`src/rtl/crosswalk_request_conditioner_pkg.sv`:
```
// Shared traffic-light constants: intersection phases, pedestrian debounce
// states and the default debounce depth.
package crosswalk_request_conditioner_pkg;

   localparam int DB_TICKS_DEFAULT = 8;

   typedef enum logic [1:0] {
      LT_GREEN   = 2'd0,
      LT_YELLOW  = 2'd1,
      LT_RED     = 2'd2,
      LT_ALL_RED = 2'd3
   } light_state_e;

   typedef enum logic [1:0] {
      DB_IDLE = 2'd0,
      DB_ARM  = 2'd1,
      DB_HELD = 2'd2,
      DB_REL  = 2'd3
   } db_state_e;

   // One spare bit over log2 so DB_TICKS-1 always fits.
   function automatic int db_cnt_w(input int ticks);
      return $clog2(ticks) + 1;
   endfunction

endpackage

```
`src/rtl/crosswalk_request_conditioner_xwalk_channel.sv`:
```
// One pedestrian channel: button/green synchronizers, tick-based debounce,
// latched crosswalk request cleared by the end of a green phase, press counter.
module xwalk_channel
   import crosswalk_request_conditioner_pkg::*;
#(
   parameter int DB_TICKS = DB_TICKS_DEFAULT,
   parameter int CNT_W    = 8
) (
   input  logic             clk,
   input  logic             reset_n,
   input  logic             tick,
   input  logic             btn,
   input  logic             grn,
   output logic             crosswalk,
   output logic [CNT_W-1:0] press_cnt
);

   localparam int            CW       = db_cnt_w(DB_TICKS);
   localparam logic [CW-1:0] CNT_LAST = CW'(DB_TICKS - 1);

   logic             btn_s1_q, btn_s1_d, btn_s2_q, btn_s2_d;
   logic             grn_s1_q, grn_s1_d, grn_s2_q, grn_s2_d;
   logic             grn_dly_q, grn_dly_d, grn_fall_q, grn_fall_d;
   db_state_e        state_q, state_d;
   logic [CW-1:0]    db_cnt_q, db_cnt_d;
   logic             xwalk_q, xwalk_d;
   logic [CNT_W-1:0] press_cnt_q, press_cnt_d;
   logic             accept;

   always_comb begin
      btn_s1_d   = btn;
      btn_s2_d   = btn_s1_q;
      grn_s1_d   = grn;
      grn_s2_d   = grn_s1_q;
      grn_dly_d  = grn_s2_q;
      grn_fall_d = grn_dly_q & ~grn_s2_q;
      state_d    = state_q;
      db_cnt_d   = db_cnt_q;
      accept     = 1'b0;
      case (state_q)
         DB_IDLE: if (btn_s2_q) begin
            state_d  = DB_ARM;
            db_cnt_d = '0;
         end
         DB_ARM: begin
            if (!btn_s2_q) state_d = DB_IDLE;
            else if (tick) begin
               if (db_cnt_q == CNT_LAST) begin
                  state_d = DB_HELD;
                  accept  = 1'b1;
               end else db_cnt_d = db_cnt_q + CW'(1);
            end
         end
         DB_HELD: if (!btn_s2_q) begin
            state_d  = DB_REL;
            db_cnt_d = '0;
         end
         DB_REL: begin
            if (btn_s2_q) state_d = DB_HELD;
            else if (tick) begin
               if (db_cnt_q == CNT_LAST) state_d = DB_IDLE;
               else db_cnt_d = db_cnt_q + CW'(1);
            end
         end
         default: state_d = DB_IDLE;
      endcase
      // A new press outranks a green-phase clear landing on the same edge.
      xwalk_d     = accept ? 1'b1 : (grn_fall_q ? 1'b0 : xwalk_q);
      press_cnt_d = (accept && (press_cnt_q != '1)) ? press_cnt_q + CNT_W'(1) : press_cnt_q;
   end

   always_ff @(posedge clk or negedge reset_n) begin
      if (!reset_n) begin
         btn_s1_q    <= 1'b0;
         btn_s2_q    <= 1'b0;
         grn_s1_q    <= 1'b0;
         grn_s2_q    <= 1'b0;
         grn_dly_q   <= 1'b0;
         grn_fall_q  <= 1'b0;
         state_q     <= DB_IDLE;
         db_cnt_q    <= '0;
         xwalk_q     <= 1'b0;
         press_cnt_q <= '0;
      end else begin
         btn_s1_q    <= btn_s1_d;
         btn_s2_q    <= btn_s2_d;
         grn_s1_q    <= grn_s1_d;
         grn_s2_q    <= grn_s2_d;
         grn_dly_q   <= grn_dly_d;
         grn_fall_q  <= grn_fall_d;
         state_q     <= state_d;
         db_cnt_q    <= db_cnt_d;
         xwalk_q     <= xwalk_d;
         press_cnt_q <= press_cnt_d;
      end
   end

   assign crosswalk = xwalk_q;
   assign press_cnt = press_cnt_q;

endmodule

```
`src/rtl/crosswalk_request_conditioner.sv`:
```
// Two independent pedestrian request channels (north, west) feeding the
// intersection's crosswalk inputs; WAIT lamps mirror the latched requests.
module crosswalk_request_conditioner
   import crosswalk_request_conditioner_pkg::*;
#(
   parameter int DB_TICKS = DB_TICKS_DEFAULT,
   parameter int CNT_W    = 8
) (
   input  logic             clk,
   input  logic             reset_n,
   input  logic             tick,
   input  logic             btn_0,
   input  logic             btn_1,
   input  logic             grn_0,
   input  logic             grn_1,
   output logic             crosswalk_0,
   output logic             crosswalk_1,
   output logic             wait_lamp_0,
   output logic             wait_lamp_1,
   output logic [CNT_W-1:0] press_cnt_0,
   output logic [CNT_W-1:0] press_cnt_1
);

   xwalk_channel #(.DB_TICKS(DB_TICKS), .CNT_W(CNT_W)) u_ch0 (
      .clk       (clk),
      .reset_n   (reset_n),
      .tick      (tick),
      .btn       (btn_0),
      .grn       (grn_0),
      .crosswalk (crosswalk_0),
      .press_cnt (press_cnt_0)
   );

   xwalk_channel #(.DB_TICKS(DB_TICKS), .CNT_W(CNT_W)) u_ch1 (
      .clk       (clk),
      .reset_n   (reset_n),
      .tick      (tick),
      .btn       (btn_1),
      .grn       (grn_1),
      .crosswalk (crosswalk_1),
      .press_cnt (press_cnt_1)
   );

   assign wait_lamp_0 = crosswalk_0;
   assign wait_lamp_1 = crosswalk_1;

endmodule
```
`config.mk`:
```
export PLATFORM = ihp-sg13g2
export DESIGN_NAME = crosswalk_request_conditioner
export DESIGN_NICKNAME = d
export VERILOG_FILES = /design/src/rtl/crosswalk_request_conditioner_pkg.sv /design/src/rtl/crosswalk_request_conditioner_xwalk_channel.sv /design/src/rtl/crosswalk_request_conditioner.sv
export SDC_FILE = /design/constraint.sdc
export NUM_CORES = 1
export LEC_CHECK = 0
export ABC_AREA = 1
export BUFFER_PORTS_ARGS = -buffer_cell sg13g2_buf_2
export CAP_MARGIN = 5
export CORE_MARGIN = 20
export CORE_UTILIZATION = 60
export DETAILED_ROUTE_END_ITERATION = 6
export MAX_ROUTING_LAYER = Metal4
export PLACE_DENSITY = 0.86
export SYNTH_ARGS = -nofsm -noshare
export SYNTH_HDL_FRONTEND = slang
export SYNTH_SLANG_ARGS = --single-unit
```
`constraint.sdc`:
```
create_clock -name clk -period 2.4 [get_ports clk]
set_input_delay 0.48 -clock clk [delete_from_list [all_inputs] [get_ports clk]]
set_output_delay 0.48 -clock clk [all_outputs]
set_load 0.02 [all_outputs]
```
* After elaboration in Yosys (flattened, before gate mapping)
Cells that the tools add are included.
** Word-level totals
- Bits in registers :: 42
- Logic and storage cells :: 108
- Input port bits :: 7
- Output and inout port bits :: 20
** Cells by class
- Muxes and demuxes :: 44
- Equality and inequality tests :: 26
- Bitwise logic cells :: 4
- Add/sub/neg operators :: 4
- Reductions and logical operators :: 10
** Operators by type and width (number)
- 2-to-1 mux 4 bit :: 12
- 2-to-1 mux 2 bit :: 16
- case mux 4 bit (4 select lines) :: 2
- adder 8 x 1 -> 8 bit, second input constant :: 2
- != test 8 bit, second input constant :: 2
- case mux 2 bit (4 select lines) :: 2
- 2-to-1 mux 1 bit :: 12
- != test 3 bit, second input constant :: 4
- AND reduction 6 bit :: 2
- adder 4 x 1 -> 4 bit, second input constant :: 2
- == test 2 bit, second input constant :: 4
- == test 4 x 3 -> 1 bit, second input constant :: 2
- != test 2 x 1 -> 1 bit, second input constant :: 4
- != test 2 bit, second input constant :: 4
- AND reduction 4 bit :: 2
- != test 3 x 1 -> 1 bit, second input constant :: 2
- != test 3 x 2 -> 1 bit, second input constant :: 2
- == test 2 x 1 -> 1 bit, second input constant :: 2
- zero test 2 bit :: 2
- nonzero test 2 bit :: 2
- AND 1 bit :: 2
- logical AND 1 bit :: 2
- inverter 1 bit :: 2

* Logic depth before layout (Yosys ltp)
Gate-level depths: netlist of run 1.
- Depth in word-level cells :: 6
- Depth in mapped cells :: 9
- Mapped depth without buffers :: 9

* Hierarchy
A second synthesis of run 1 with hierarchy kept.
** Second synthesis, totals
- Cells, all modules :: 208
- Area, all modules :: 3429.2 um2
** Modules (own cells, without submodules)
- xwalk_channel :: instances 2, area an instance 1707.4 um2, cells each 103, sequential area each 1028.8 um2
- crosswalk_request_conditioner :: instances 1, area an instance 14.5 um2, cells each 2, sequential area each 0.0 um2

* Worst setup path after synthesis of run 1
No wires, ideal clock.
- Kind :: register to register
- Start :: register u_ch1.press_cnt_q[0] (netlist: u_ch1.press_cnt[0])
- End :: register u_ch1.press_cnt_q[5] (netlist: u_ch1.press_cnt[5])
- Period minus slack after synthesis :: 1.188 ns
- Library setup time :: 0.119 ns
- Stages on the path, launching flop included :: 7
- Arrival :: 1.069 ns
- Required time :: 2.281 ns
- Setup slack :: 1.212 ns
- Path buffers :: 0
- Path through :: dfrbpq_1 -> nand3_1 -> nor3_2 -> nand4_1 -> nand2_2 -> nand2_1 -> nand2_1
** Between the ends
- Word-level cells in the longest chain between the ends :: 2
- Elaborated cells between the ends (all ways) :: 3
- Those cells by class :: 1 x add/sub; 1 x eq/ne; 1 x reduce/logical
** Ends and longest elaborated chain
- start, declared :: RTL line crosswalk_request_conditioner_xwalk_channel.sv:27 : logic [CNT_W-1:0] press_cnt_q, press_cnt_d;
- start signal, assigned :: RTL line crosswalk_request_conditioner_xwalk_channel.sv:94 : press_cnt_q <= press_cnt_d;
- branches (longest 2 deep; another with adder 8 x 1 -> 8 bit)
Parallel ways; which one is timed is not known.
A chain may end at the register's enable or synchronous reset.

* Worst setup path in the final report of run 1
- Start :: register u_ch1.press_cnt_q[0] (netlist: u_ch1.press_cnt[0])
- End :: register u_ch1.press_cnt_q[3] (netlist: u_ch1.press_cnt[3])
The elaborated chain is that of the path after synthesis.

==> results of run 1 <==
## layout by cell type, fill, tap and decap left out, drive strengths merged
cell type  instances
dfrbpq            42
buf               42
nand2             41
inv               25
nand3             19
nor2              18
a21oi             15
xnor2              8
nor2b              5
o21ai              5
nand2b             4
xor2               3
nor3               3
nand4              2
nor4               2
nand3b             1
and2               1
or2                1
## routing by layer
layer   up-vias  track usage  part of all wire
Metal5        -            -                 0
Metal3       46       0.0906              0.39
Metal1      740            -                 -
Metal2      612        0.172              0.56
Metal4        0     0.000751             0.045
## stage by stage
stage                     area (um2)  cells  utilization  worst slack [ns]
final                           3750    237        0.746             0.973
after global routing            3750    237        0.746             0.760
after CTS                       3750    237        0.746             0.956
after detailed placement        3590    222        0.713             0.922
after global placement          3590    222        0.713              1.03
after floorplan                 3310    191            -              1.21
## state kept, by name, indices dropped and copies added (netlist names), 2 cells and up
signal,flops
u_ch0.press_cnt,8
u_ch1.press_cnt,8
u_ch1.state_q,2
u_ch1.db_cnt_q,4
u_ch0.db_cnt_q,4
u_ch0.state_q,2
## cells by family (layout without fill, tap and decap cells)
logic type	Yosys count	count (layout)	synth area share
buf+inv	21	67	0.0356
flops	42	42	0.621
compound gates	20	20	0.0547
xor+xnor	11	11	0.0482
simple gates	97	97	0.241
## area by class of cell
cell class	count	area, um2
Clock buffer	9	131
Clock inverter	6	32.7
Fill cell	211	1280
Inverter	19	103
Multi-Input combinational cell	128	1140
Sequential cell	42	2060
Timing Repair Buffer	33	287
## report_power, final
group	switching, mW	internal [mW]
Sequential	0.0506	1.06
Clock	0.156	0.145
Combinational	0.105	0.0667
Total	0.311	1.27
## worst max-delay path: cells and delay by family (launching register included)
kind | cells | cell delay [ns]
flip-flops | 1 | 0.25
AND/OR/NAND/NOR | 6 | 1.06
## final timing paths
check / from / to / slack (ns) / cells past startpoint
min reg2reg: u_ch0.grn_s1_q / u_ch0.grn_dly_d / 0.20 / 0
max: u_ch1.press_cnt[0] / u_ch1.press_cnt[3] / 0.97 / 6
min in group asynchronous: reset_n / u_ch0.grn_dly_q / 0.45 / 1
max in group asynchronous: reset_n / u_ch1.grn_fall_q / 1.29 / 4
min: u_ch0.grn_s1_q / u_ch0.grn_dly_d / 0.20 / 0
max reg2reg: u_ch1.press_cnt[0] / u_ch1.press_cnt[3] / 0.97 / 6
==> flow_metrics.env, run 1 <==
export IMPL_outcome="completed"
export IMPL_synth_cells=191
export IMPL_cts_hold_buffers=0
export IMPL_place_port_buffers=26
export IMPL_die_h_um=114
export IMPL_yosys_area_top_type="dfrbpq_1"
export IMPL_cpPeakStageDelay_ns=0.38
export IMPL_worstPathArrival_ns=1.53
export IMPL_fin_nets=240
export IMPL_rsz0062_at_grt="false"
export IMPL_clk_pin_slew_worst_paths_ns=0.04
export IMPL_dr_pass1_iters=4
export IMPL_cp_max_fo=7
export IMPL_min_period_ns=1.43
export IMPL_wire_per_inst_um=22.6
export IMPL_ys_types=21
export IMPL_cts_buffers=9
export IMPL_die_area_um2=13100
export IMPL_yosys_top_cells_area="dfrbpq_1 (62%), nand2_1 (8.8%), nand3_1 (5.2%), a21oi_1 (4.1%), nor2_1 (3.7%)"
export IMPL_grt_pass1_wl_um=8860
export IMPL_metal3_length_um=2120
export IMPL_drv_fanout=0
export IMPL_critPathLaunchType="flip-flop"
export IMPL_place_congestion=0.588
export IMPL_final_max_slew_viol_count=0
export IMPL_tns_ns=0
export IMPL_cts_setup_buffers=0
export IMPL_area_growth_pct=13.1
export IMPL_max_slew_margin=0.812
export IMPL_wl_um=5370
export IMPL_grt_pass1_vias=1434
export IMPL_yosysSeqAreaShare=0.621
export IMPL_cts_htree_levels=3
export IMPL_cp_end_kind="flip-flop"
export IMPL_hold_violations=0
export IMPL_rows=18
export IMPL_clk_latency_ns=0.23
export IMPL_fin_hold_ws_ns=0.199
export IMPL_first_iter_violations=97
export IMPL_synth_avg_cell_area_um2=17.4
export IMPL_cts_resized=0
export IMPL_max_freq_mhz=701
export IMPL_start_util=0.659
export IMPL_finClkSkew_ns=0.00403
export IMPL_vdd_drop_max_v=0.00283
export IMPL_p_leak_nw=101
export IMPL_yosysWarnings=1
export IMPL_metal4_length_um=242
export IMPL_synth_commonest_cells="dfrbpq_1 (42), nand2_1 (40), inv_1 (19), nand3_1 (19), nor2_1 (17)"
export IMPL_crit_slowest_cell="nand4_1"
export IMPL_clock_path_buffers=2
export IMPL_hpwl_um=4130
export IMPL_gr_usage_all_layers=0.0882
export IMPL_antenna_diode_count=0
export IMPL_post_synth_top_count_cell="dfrbpq_1"
export IMPL_cts_sinks=42
export IMPL_drive_above_1_share=0.160
export IMPL_grt_overflow_total=0
export IMPL_drc=0
export IMPL_worst_pin_slew_ns=0.471
export IMPL_antenna_found_initial=0
export IMPL_taps=0
export IMPL_cap_violations=0
export IMPL_ios=27
export IMPL_synth_top_area_share=0.621
export IMPL_cts_root_buf="buf_4"
export IMPL_power_density_nw_per_um2=423
export IMPL_finalSetupViolations=0
export IMPL_ys_ff_latch=42
export IMPL_chipWidth_um=114
export IMPL_crit_top_cell="nand2_1"
export IMPL_viasPerCell=5.90
export IMPL_worstSetupPathType="reg2reg"
export IMPL_power_mw=1.59
export IMPL_fin_crit_sh=0.594
export IMPL_wl_metal2_um=3010
export IMPL_required_ns=2.51
export IMPL_vias=1398
export IMPL_design_core_area_um2=5030
export IMPL_synth_flop_cell="dfrbpq_1"
export IMPL_synth_fp_nets=198
export IMPL_crit_chain="nand3_1, nor3_2, nand4_1, nand2_2, nand2_1, nand2_1"
export IMPL_synth_area_um2=3310
export IMPL_grt_max_degree=9
export IMPL_ant_nets=0
export IMPL_cts_tree="done"
export IMPL_hold_path_class="reg2reg"
(Power assumes the default switching activity.)
==> run 2: changes to the inputs <==
--- a/config.mk
+++ b/config.mk
@@ -9,10 +9,10 @@
 export BUFFER_PORTS_ARGS = -buffer_cell sg13g2_buf_2
 export CAP_MARGIN = 5
 export CORE_MARGIN = 20
-export CORE_UTILIZATION = 60
+export CORE_UTILIZATION = 50
 export DETAILED_ROUTE_END_ITERATION = 6
 export MAX_ROUTING_LAYER = Metal4
-export PLACE_DENSITY = 0.86
+export PLACE_DENSITY = 0.76
 export SYNTH_ARGS = -nofsm -noshare
 export SYNTH_HDL_FRONTEND = slang
 export SYNTH_SLANG_ARGS = --single-unit
==> constraint.sdc (replaced) <==
create_clock -name clk -period 1.2 [get_ports clk]
set_input_delay 0.24 -clock clk [delete_from_list [all_inputs] [get_ports clk]]
set_output_delay 0.24 -clock clk [all_outputs]
set_load 0.02 [all_outputs]
==> run 2 against run 1 <==
Against the previous run:
- wire length shrank 7.9%
- setup slack lost 0.89 ns
- maximum frequency grew 27%
- largest cell class unchanged
==> flow_metrics.env, run 2 (synthesis gave the netlist of run 1 again) <==
export IMPL_cap_violations=0
export IMPL_hold_path_class="in2reg"
export IMPL_mostFrequentLayoutCell="dfrbpq_1"
export IMPL_p_sw_frac=0.194
export IMPL_wire_per_inst_um=19.5
export IMPL_vdd_drop_max_v=0.00548
export IMPL_p_int_mw=2.56
export IMPL_wl_um=4940
export IMPL_worstSetupPathType="reg2reg"
export IMPL_dp_slack_ns=0.0559
export IMPL_critPathLaunchType="flip-flop"
export IMPL_ant_nets=0
export IMPL_pwr_share_seq=0.696
export IMPL_hold_violations=0
export IMPL_drv_fanout=0
export IMPL_cts_htree_levels=3
export IMPL_taps=0
export IMPL_fin_crit_sh=0.934
export IMPL_clkPwrFrac=0.190
export IMPL_finalSetupViolations=0
export IMPL_grt_max_degree=9
export IMPL_final_max_slew_viol_count=0
export IMPL_drc=0
export IMPL_combPwrFrac=0.114
export IMPL_cp_end_kind="flip-flop"
export IMPL_antenna_found_initial=0
export IMPL_setup_ws_ns=0.0792
export IMPL_chipWidth_um=121
export IMPL_grt_overflow_total=0
export IMPL_clock_path_buffers=2
export IMPL_ios=27
export IMPL_worst_pin_slew_ns=0.202
export IMPL_vias=1327
export IMPL_die_h_um=121
export IMPL_place_congestion=0.583
export IMPL_hpwl_um=3660
export IMPL_cp_max_fo=5
export IMPL_min_period_ns=1.12
export IMPL_placed_cells=235
export IMPL_worstPathArrival_ns=1.23
export IMPL_cts_buffers=9
export IMPL_outcome="completed"
export IMPL_antenna_diode_count=0
export IMPL_fin_nets=257
export IMPL_clk_latency_ns=0.22
export IMPL_final_cells=254
export IMPL_clk_pin_slew_worst_paths_ns=0.05
export IMPL_power_mw=3.18
export IMPL_first_iter_violations=39
export IMPL_power_density_nw_per_um2=816
export IMPL_cts_root_buf="buf_4"
export IMPL_viasPerCell=5.22
export IMPL_max_slew_margin=0.919
export IMPL_finClkSkew_ns=0.00608
export IMPL_p_sw_mw=0.618
export IMPL_grt_pass1_wl_um=8160
export IMPL_rows=20
export IMPL_tns_ns=0
export IMPL_dr_pass1_iters=4
export IMPL_design_core_area_um2=6130
export IMPL_cts_tree="done"
export IMPL_drive_above_1_share=0.177
export IMPL_cts_sinks=42
export IMPL_p_leak_nw=156
export IMPL_gr_usage_all_layers=0.0712
export IMPL_final_cell_mix="dfrbpq_1 (42), nand2_1 (39), buf_2 (29)"
export IMPL_required_ns=1.31
export IMPL_grt_pass1_vias=1408
export IMPL_start_util=0.541
export IMPL_place_port_buffers=26
export IMPL_die_area_um2=14700
export IMPL_max_freq_mhz=892
export IMPL_area_growth_pct=17.5
export IMPL_cts_hold_buffers=0
==> run 2: changes by cell type in the layout (fill, tap and decap cells not counted) <==
cell / change
nor2_2: +3
nand2_1: -1
nand2_2: +1
buf_1: +14
nor2_1: -3
buf_2: +3
==> run 2: metrics by stage <==
step / utilization / hold slack [ns] / cell area [um2]
final: 0.635 / 0.102 / 3890
after global routing: 0.635 / 0.0728 / 3890
after CTS: 0.628 / 0.0899 / 3850
after detailed placement: 0.601 / 0.186 / 3690
after global placement: 0.601 / 0.185 / 3690
after floorplan: - / 0.184 / 3310
==> run 2: repair_timing <==
item	4_1_cts	5_1_grt
setup buffers	0	4
resized for setup	0	5
setup endpoints to repair	0	12
==> run 2: critical path: stages (launching register included) <==
cell	delay (ns)
dfrbpq_1	0.23
nand2_2	0.10
nor2_2	0.09
inv_1	0.06
nor4_1	0.15
buf_2	0.15
nand2_1	0.12
nand2_1	0.06
nand2_1	0.04
==> run 2: layer usage <==
metal	wire, um	GRT usage	vias to the layer above
Metal1	-	-	769
Metal2	2750	0.132	549
Metal3	2140	0.0795	9
Metal4	53	0	0
Metal5	0	-	-
==> run 2: power groups by stage <==
stage | Clock [mW] | Combinational, mW | Sequential [mW]
finish | 0.603 | 0.363 | 2.21
global route | 0.684 | 0.420 | 2.22
CTS | 0.620 | 0.361 | 2.20
detailed placement | 0 | 0.356 | 2.23
global placement | 0 | 0.349 | 2.22
floorplan | 0 | 0.231 | 2.23
==> run 2: area by class of cell <==
class / count / area [um2]
flip-flops and latches: 42 / 2060
multi-input cells: 128 / 1150
inverters: 19 / 103
repair buffers: 50 / 415
clock inverters: 6 / 32.7
fillers: 327 / 2240
clock buffers: 9 / 131
==> run 2: path summary, 6_finish.rpt <==
| kind | depth (start not counted) | slack, ns | from | endpoint |
|---|---|---|---|---|
| min in group asynchronous | 1 | 0.23 | reset_n | u_ch0.press_cnt[0] |
| min | 1 | 0.10 | btn_1 | u_ch1.btn_s1_q |
| min reg2reg | 0 | 0.19 | u_ch0.btn_s1_q | u_ch0.btn_s2_q |
| max | 8 | 0.08 | u_ch0.db_cnt_q[0] | u_ch0.press_cnt[1] |
| max reg2reg | 8 | 0.08 | u_ch0.db_cnt_q[0] | u_ch0.press_cnt[1] |
| max in group asynchronous | 3 | 0.62 | reset_n | u_ch1.db_cnt_q[0] |
==> run 3: changes to the inputs <==
--- a/config.mk
+++ b/config.mk
@@ -6,13 +6,14 @@
 export NUM_CORES = 1
 export LEC_CHECK = 0
 export ABC_AREA = 1
-export BUFFER_PORTS_ARGS = -buffer_cell sg13g2_buf_2
 export CAP_MARGIN = 5
 export CORE_MARGIN = 20
-export CORE_UTILIZATION = 50
+export CORE_UTILIZATION = 54
 export DETAILED_ROUTE_END_ITERATION = 6
+export DONT_BUFFER_PORTS = 1
 export MAX_ROUTING_LAYER = Metal4
 export PLACE_DENSITY = 0.76
+export SETUP_SLACK_MARGIN = 0.05
 export SYNTH_ARGS = -nofsm -noshare
 export SYNTH_HDL_FRONTEND = slang
 export SYNTH_SLANG_ARGS = --single-unit
==> run 3 against run 2 <==
Against the previous run:
- combinational power decreased by 14%
- first-iteration DRC count decreased by 31%
- total power decreased by 1.8%
- core utilization decreased by 1.6 points
- non-clock buffer count decreased by 30
- final cell count decreased by 12%
- flip-flop and latch count unchanged
- die area decreased by 5.0%
- largest power group unchanged
==> flow_metrics.env, run 3 (synthesis gave the netlist of run 1 again) <==
export IMPL_dr_pass1_iters=4
export IMPL_finalSetupViolations=0
export IMPL_fin_hold_ws_ns=0.0455
export IMPL_ant_nets=0
export IMPL_max_freq_mhz=943
export IMPL_drive_above_1_share=0.0938
export IMPL_chipWidth_um=118
export IMPL_worst_pin_slew_ns=0.319
export IMPL_gr_usage_all_layers=0.0677
export IMPL_cp_max_fo=4
export IMPL_worstSetupPathType="reg2reg"
export IMPL_wire_per_inst_um=20.3
export IMPL_power_density_nw_per_um2=857
export IMPL_design_core_area_um2=5880
export IMPL_p_sw_mw=0.583
export IMPL_ios=27
export IMPL_mostFrequentLayoutCell="nand2_1"
export IMPL_drc=0
export IMPL_die_h_um=118
export IMPL_antenna_found_initial=0
export IMPL_p_int_mw=2.54
export IMPL_drv_fanout=0
export IMPL_clock_path_buffers=2
export IMPL_grt_pass1_wl_um=7570
export IMPL_place_congestion=0.606
export IMPL_finClkSkew_ns=0.00279
export IMPL_hpwl_um=3320
export IMPL_max_slew_margin=0.873
export IMPL_grt_pass1_vias=1265
export IMPL_critPathLaunchType="flip-flop"
export IMPL_final_cell_mix="nand2_1 (40), dfrbpq_1 (39), inv_1 (25)"
export IMPL_p_sw_frac=0.187
export IMPL_grt_overflow_total=0
export IMPL_fin_crit_sh=0.884
export IMPL_clk_pin_slew_worst_paths_ns=0.04
export IMPL_cts_hold_buffers=0
export IMPL_grt_max_degree=43
export IMPL_viasPerCell=5.76
export IMPL_die_area_um2=14000
export IMPL_wl_um=4560
export IMPL_hold_path_class="in2reg"
export IMPL_reg2reg_slack_ns=0.14
export IMPL_rsz0062_at_grt="true"
export IMPL_worstPathArrival_ns=1.17
export IMPL_cts_sinks=42
export IMPL_combPwrFrac=0.100
export IMPL_cts_htree_levels=3
export IMPL_antenna_diode_count=0
export IMPL_pwr_share_seq=0.711
export IMPL_cts_tree="done"
export IMPL_cts_root_buf="buf_4"
export IMPL_required_ns=1.31
export IMPL_p_leak_nw=158
export IMPL_cts_buffers=9
export IMPL_min_period_ns=1.06
export IMPL_fin_nets=227
export IMPL_area_growth_pct=9.80
export IMPL_clk_latency_ns=0.22
export IMPL_hold_violations=0
export IMPL_place_port_buffers=0
export IMPL_first_iter_violations=27
export IMPL_vias=1290
export IMPL_vdd_drop_max_v=0.00341
export IMPL_final_max_slew_viol_count=0
export IMPL_start_util=0.564
export IMPL_clkPwrFrac=0.190
export IMPL_tns_ns=0
export IMPL_taps=0
export IMPL_outcome="completed"
export IMPL_cp_end_kind="flip-flop"
export IMPL_cap_violations=0
export IMPL_rows=20
[run 3: cell count changes in the layout (fill, tap and decap cells not counted)]
cell,before,now
buf_2,29,2
buf_1,21,18
dfrbpq_1,42,39
dfrbpq_2,0,3
nand2_1,39,40
nand2_2,2,1
nor4_1,2,1
nor4_2,0,1
[run 3: per-layer routing]
| layer | part of all wire | routed length [um] | vias to the layer above | track usage |
|---|---|---|---|---|
| Metal5 | 0 | 0 | - | - |
| Metal4 | 0.027 | 122 | 0 | 0 |
| Metal3 | 0.42 | 1910 | 18 | 0.0696 |
| Metal2 | 0.55 | 2530 | 556 | 0.133 |
| Metal1 | - | - | 716 | - |
[run 3: final cells by class]
class | instances | area, um2
timing repair buffer | 20 | 149
sequential | 42 | 2060
fill | 293 | 2240
clock buffer | 9 | 131
inverter | 19 | 103
clock inverter | 6 | 32.7
multi-input combinational | 128 | 1160
[run 3: path summary, 6_finish.rpt]
| check | startpoint | endpoint | cells after the start |
|---|---|---|---|
| max in group asynchronous | reset_n | u_ch0.db_cnt_q[3] | 0 |
| worst max-delay path | u_ch0.press_cnt[4] | u_ch0.press_cnt[6] | 5 |
| worst min register to register | u_ch1.grn_s1_q | u_ch1.grn_dly_d | 0 |
| worst max register to register | u_ch0.press_cnt[4] | u_ch0.press_cnt[6] | 5 |
| min in group asynchronous | reset_n | u_ch0.crosswalk | 0 |
| worst min-delay path | grn_0 | u_ch0.grn_s1_q | 0 |
[run 3: repair_timing]
| action | in CTS | in global routing |
|---|---|---|
| endpoints found under the setup margin | 6 | 14 |
| gates resized for setup | 2 | 3 |
| setup buffers | 0 | 5 |
| endpoints found under the hold margin | 0 | 0 |
| pin swaps | 0 | 2 |
[run 3: critical path, stage by stage, from the launching register on]
cell and delay, ns:
dfrbpq_1 0.26, inv_1 0.10, nor4_1 0.31, nand3_1 0.17
nor2_1 0.08, nor2_1 0.04
[run 3: per-stage QoR]
stage           util  power [mW]  instance area [um2]  cells  setup WS [ns]
2_1_floorplan      -        2.46                 3320    191         0.0529
3_3_place_gp   0.581        2.52                 3410    204         0.0847
3_5_place_dp   0.581        2.54                 3410    204         0.0225
4_1_cts        0.611        3.14                 3590    219         0.0772
5_1_grt        0.619        3.26                 3640    224         0.0252
6_report       0.619        3.12                 3640    224          0.139
[run 3: power groups by stage]
stage                     combinational [mW]  clock (mW)  sequential [mW]
after detailed placement               0.309           0             2.24
final                                  0.311       0.592             2.22
after floorplan                        0.231           0             2.23
after global routing                   0.367       0.665             2.23
after global placement                 0.288           0             2.23
after CTS                              0.311       0.615             2.21
